## config.mk

```make
export PLATFORM = ihp-sg13g2
export DESIGN_NAME = alu_seq_ctrl
export DESIGN_NICKNAME = d
export VERILOG_FILES = /design/src/rtl/alu_seq_ctrl.sv
export SDC_FILE = /design/constraint.sdc
export NUM_CORES = 1
export LEC_CHECK = 0
export ABC_CLOCK_PERIOD_IN_PS = 2350
export BUFFER_PORTS_ARGS = -buffer_cell sg13g2_buf_4
export CORE_MARGIN = 35
export CORE_UTILIZATION = 25
export DETAILED_ROUTE_END_ITERATION = 6
export SYNTH_ARGS = -nofsm -noshare
export SYNTH_HDL_FRONTEND = slang
export SYNTH_SLANG_ARGS = --single-unit
```

## constraint.sdc

```tcl
create_clock -name Clk -period 2.35 [get_ports Clk]
set_input_delay 0.3525 -clock Clk [delete_from_list [all_inputs] [get_ports Clk]]
set_output_delay 0.3525 -clock Clk [all_outputs]
set_load 0.1 [all_outputs]
```

## src/rtl/alu_seq_ctrl.sv

```systemverilog
// Multi-cycle instruction sequencer for a register-file ALU datapath.
// It takes one 16-bit instruction, decodes it, waits one ALU settle cycle, then writes back.
module alu_seq_ctrl #(
  parameter logic [4:0]  CMP_OPCODE = 5'b01011,
  parameter logic [15:0] NOP_INST   = 16'h0000
) (
  input  logic        Clk,
  input  logic        Rst,
  input  logic        InstValid,
  input  logic [15:0] Inst,
  output logic        InstReady,
  output logic [3:0]  RdestRegLoc,
  output logic [3:0]  RsrcRegLoc,
  output logic [15:0] Imm,
  output logic        Imm_s,
  output logic [4:0]  OpCode,
  output logic        En,
  input  logic [4:0]  AluFlags,
  output logic [4:0]  FlagsReg,
  output logic        Done,
  output logic        Busy
);

  typedef enum logic [1:0] {
    IDLE   = 2'd0,
    DECODE = 2'd1,
    EXEC   = 2'd2,
    WB     = 2'd3
  } state_t;

  state_t      r_state;
  state_t      w_state_next;
  logic [15:0] r_inst;
  logic        r_nop;
  logic [3:0]  r_rdest;
  logic [3:0]  r_rsrc;
  logic [15:0] r_imm;
  logic        r_imm_s;
  logic [4:0]  r_opcode;
  logic [4:0]  r_flags;
  logic        w_accept;
  logic        w_decode;
  logic        w_wb;
  logic        w_reg_form;
  logic [15:0] w_imm_sext;

  assign w_reg_form = (r_inst[15:12] == 4'h0);
  assign w_imm_sext = {{8{r_inst[7]}}, r_inst[7:0]};

  always_ff @(posedge Clk or posedge Rst) begin
    if (Rst) begin
      r_state <= IDLE;
    end else begin
      r_state <= w_state_next;
    end
  end

  always_comb begin
    w_state_next = r_state;
    w_accept     = 1'b0;
    w_decode     = 1'b0;
    w_wb         = 1'b0;
    InstReady    = 1'b0;
    Done         = 1'b0;
    case (r_state)
      IDLE: begin
        InstReady = 1'b1;
        if (InstValid) begin
          w_accept     = 1'b1;
          w_state_next = DECODE;
        end
      end
      DECODE: begin
        w_decode     = 1'b1;
        w_state_next = EXEC;
      end
      EXEC: begin
        w_state_next = WB;
      end
      WB: begin
        w_wb         = 1'b1;
        Done         = 1'b1;
        w_state_next = IDLE;
      end
      default: begin
        w_state_next = IDLE;
      end
    endcase
  end

  // Operand registers change only in DECODE, so they hold through EXEC, WB and IDLE.
  always_ff @(posedge Clk or posedge Rst) begin
    if (Rst) begin
      r_inst   <= 16'h0000;
      r_nop    <= 1'b0;
      r_rdest  <= 4'h0;
      r_rsrc   <= 4'h0;
      r_imm    <= 16'h0000;
      r_imm_s  <= 1'b0;
      r_opcode <= 5'b00000;
      r_flags  <= 5'b00000;
    end else begin
      if (w_accept) begin
        r_inst <= Inst;
      end
      if (w_decode) begin
        r_nop   <= (r_inst == NOP_INST);
        r_rdest <= r_inst[11:8];
        if (w_reg_form) begin
          r_opcode <= {1'b0, r_inst[7:4]};
          r_rsrc   <= r_inst[3:0];
          r_imm    <= 16'h0000;
          r_imm_s  <= 1'b0;
        end else begin
          r_opcode <= {1'b0, r_inst[15:12]};
          r_rsrc   <= 4'h0;
          r_imm    <= w_imm_sext;
          r_imm_s  <= 1'b1;
        end
      end
      if (w_wb && !r_nop) begin
        r_flags <= AluFlags;
      end
    end
  end

  assign En          = w_wb & ~r_nop & (r_opcode != CMP_OPCODE);
  assign Busy        = ~InstReady;
  assign RdestRegLoc = r_rdest;
  assign RsrcRegLoc  = r_rsrc;
  assign Imm         = r_imm;
  assign Imm_s       = r_imm_s;
  assign OpCode      = r_opcode;
  assign FlagsReg    = r_flags;

endmodule

```

-- After elaboration in Yosys (flattened, before gate mapping)
Index checks and enable logic that the tools add are counted.
- equal/unequal tests: 5
- mux-type cells: 11
- bitwise gates (word level): 4
- reduce and logical (&&, ||, !) cells: 5
- operator list (cell ; number):
    $logic_not 16->1 ; 1
    $mux 16 ; 1
    $mux 4 ; 2
    $pmux 2 s4 ; 1
    $mux 1 ; 6
    $ne 5x4->1 const B ; 1
    $eq 2x2->1 const B ; 2
    $logic_not 4->1 ; 1
    $and 1x1->1 ; 2
    $eq 2x1->1 const B ; 1
    $logic_not 2->1 ; 1
    $mux 2 ; 1
    $ne 2x2->1 const B ; 1
    $not 1->1 ; 2
    $logic_and 1x1->1 ; 1
    $logic_not 1->1 ; 1
- bits in registers: 54
- input port bits: 24
- word-level logic and storage cells: 34

-- Depth between registers and ports, before layout
- depth after elaboration: 4
- depth in mapped cells: 5
- depth with buffers taken out: 4

-- Worst setup path after synthesis
OpenSTA, ideal clock, no wires.
- path kind: reg2out
- from: register r_state[0]
- to: output port En
- arrival: 1.255 ns
- required time: 1.997 ns
- slack: 0.743 ns
- stages on the path, launching flop included: 4
- path buffers: 0
- cell sequence: dfrbpq_1 > and2_1 > nor2b_2 > and2_1
- word-level cells in the longest chain between the ends: 4
- RTL lines (item ; line ; source):
    start, declared ; 31 ; state_t r_state;
    start signal, assigned ; 54 ; r_state <= w_state_next;
    $eq 2x2->1 ; -- ;
    $mux 1 ; -- ;
    via Done ; 20 ; output logic Done,
    $and 1x1->1 (2 in a row) ; 127 ; assign En = w_wb & ~r_nop & (r_opcode != CMP_OPCODE);
    end, declared ; 17 ; output logic En,
The timed path passes the listed nets, and every way through them passes these cells.

-- Worst setup path in the final report
- from: register r_state[0]
- to: output port En
- word-level cells in the longest chain between the ends: 4
- RTL lines (item ; line ; source):
    $eq 2x2->1 ; 65 ; case (r_state)
    $mux 1 ; 65 ;
    $and 1x1->1 (2 in a row) ; 127 ;
No other way between the ends.

==> impl_metrics.json <==
{
  "crit_type": "reg2out",
  "hp-start": "RsrcRegLoc[2]",
  "cts-resized-gates": 0,
  "cap_violations": 0,
  "path_clk_slew_ps": 40,
  "dieHeight_um": 186,
  "cts.sinks": 45,
  "antenna_cells": 0,
  "gp_congestion": 0.515,
  "antenna_found_initial": 0,
  "top_layer_used": "Metal4",
  "yosys_warnings": 1,
  "reg2reg_slack_ps": 1310,
  "seqPwrFrac": 0.440,
  "relSlewSlack": 0.912,
  "start_util": 0.257,
  "multi_input_area_sq_um": 1010,
  "dr.pass1.iters": 4,
  "finalSetupViolCount": 0,
  "place_ws_ps": 1140,
  "drt-metal2-wl_mm": 3.75,
  "taps": 0,
  "via_count": 1233,
  "grt_overflow": 0,
  "ant_nets": 0,
  "num_rows": 30,
  "ctsHoldBuffers": 0,
  "htree_levels": 3,
  "syn_nets": 178,
  "p_clk_frac": 0.076,
  "portBuffers": 61,
  "numCtsBuffers": 9,
  "io_pins": 63,
  "crit_fanout": 6,
  "layout_commonest_cell": "buf_4",
  "dr_wl_metal4_um": 18,
  "drv_fanout": 0,
  "endpoint_kind": "output port",
  "cp-start-kind": "register",
  "grt_setup_unrepaired": "no",
  "final_cell_mix": "buf_4 (70), dfrbpq_1 (45), mux2_1 (24)",
  "fin_total_pwr_mw": 3.91,
  "hold_class": "reg2reg",
  "layout.nets": 250,
  "setup_slack_ps": 906,
  "internal_power_mw": 2.25,
  "core_sq_um": 13200,
  "first_global_vias": 1392,
  "post_drt_wl_per_cell_um": 33.1,
  "fill_cells": 849,
  "cts_root_buf": "buf_4",
  "hold_end": "RsrcRegLoc[2]",
  "crit_start": "r_state[0]",
  "synth_area_sq_um": 3380,
  "drive_above_1_share": 0.335,
  "cts_setup_buffers": 0,
  "clock_latency_ps": 220,
  "finalClockSkew_ps": 4.01,
  "ys.flop_type": "dfrbpq_1",
  "dp_hpwl_mm": 6.47,
  "routed-wl-metal3_mm": 3.75,
  "period_minus_slack_ps": 1440,
  "netSwitchingFraction": 0.424,
  "synthCells": 154,
  "p_switching_mw": 1.66,
  "seq_area_sq_um": 2200,
  "hold_viol": 0,
  "area_growth_pct": 30.2,
  "tightest_slew_ps": 220,
  "combPwrFrac": 0.484,
  "ys_seq_elements": 45,
  "timing.fmax_ghz": 0.693,
  "fin_util": 0.334,
  "min_path_cells": 2,
  "grt_max_degree": 9,
  "die_area_sq_um": 34700,
  "reg2reg_to": "RsrcRegLoc[1]",
  "routed_wl_mm": 7.52,
  "cts_tree": "built",
  "min_period_over_period": 0.614,
  "p_per_area_nw_per_um2": 887,
  "slew_viol_final": 0,
  "ys_seq_area_frac": 0.651,
  "cp.required_ps": 2000,
  "clock_path_buffers": 2,
  "cp.arrival_ps": 1090,
  "fp.dieW_um": 186,
  "ir_worst_vdd_uv": 6210,
  "drc_errors": 0,
  "synth_cell_types": 25,
  "track_usage": 0.0297,
  "drt_iter0_drc": 49,
  "setup_tns_ps": 0,
  "grt_pass1_wl_mm": 10.6,
  "outcome": "finished clean",
  "r2r-start": "r_state[0]",
  "r2r.worst_path.cells": 4,
  "leakagePower_nw": 578,
  "via_per_inst": 5.43,
  "syn_area_per_cell_sq_um": 22.0
}
[layout make-up]
type | count | share of cell area
multi-input cells | 86 | 0.230
clock inverters | 3 | 0.00371
flip-flops and latches | 45 | 0.500
repair buffers | 76 | 0.226
inverters | 7 | 0.00906
clock buffers | 9 | 0.0297
tie cells | 1 | 0.00165
[registers in the layout, summed over array words and instances, names as in the netlist]
register / count
r_nop: 1
OpCode: 4
Imm: 8
FlagsReg: 5
RdestRegLoc: 4
r_inst: 16
Imm_s: 1
RsrcRegLoc: 4
r_state: 2
[how the worst max path moves through the flow]
stage               to  slack (ps)
finish              En         910
global route        En         800
CTS                 En         890
detailed placement  En        1140
global placement    En        1180
floorplan           En         740
[worst max-delay path: stages, from the launching register on]
cell      delay, ps
dfrbpq_1        240
and2_1          130
nor2b_2         210
and2_1          130
buf_4           160
[stage by stage]
step / hold WS, ps / cell area, sq um / instances
global placement: 280 / 4260 / 215
global route: 292 / 4410 / 227
floorplan: 272 / 3380 / 154
CTS: 290 / 4410 / 227
detailed placement: 279 / 4260 / 215
finish: 287 / 4410 / 227
[cell usage after synthesis, types with 2 or more instances]
| cell type | count | area, sq um |
|---|---|---|
| and2_1 | 2 | 18.1 |
| o21ai_1 | 18 | 163 |
| a21oi_1 | 4 | 36.3 |
| nor4_1 | 3 | 32.7 |
| buf_2 | 2 | 18.1 |
| nand2_1 | 18 | 131 |
| buf_1 | 12 | 87.1 |
| nor2_1 | 2 | 14.5 |
| nand3_1 | 4 | 36.3 |
| nand4_1 | 2 | 21.8 |
| dfrbpq_1 | 45 | 2200 |
| inv_1 | 6 | 32.7 |
| mux2_1 | 24 | 435 |
[cell families after synthesis]
family | after synthesis | synth area share
flip-flops | 45 | 0.651
AND/OR/NAND/NOR | 38 | 0.101
multiplexers | 25 | 0.135
AO/OA/AOI/OAI | 22 | 0.0590
buffers and inverters | 22 | 0.0472
XOR/XNOR | 1 | 0.00429
other | 1 | 0.00214
[layer usage]
| metal | vias up | track usage |
|---|---|---|
| Metal2 | 529 | 0.0647 |
| Metal1 | 696 | - |
| Metal3 | 8 | 0.0549 |
| Metal5 | - | 0 |
| Metal4 | 0 | 0 |
[power by group through the flow]
stage	Combinational [mW]	Clock [mW]	Sequential [mW]
2_1_floorplan	0.761	0	2.36
3_3_place_gp	1.91	0	1.74
3_5_place_dp	1.92	0	1.74
4_1_cts	1.92	0.308	1.73
5_1_grt	1.98	0.334	1.75
6_report	1.89	0.298	1.72
No activity file was read; power rests on OpenSTA's default activity.
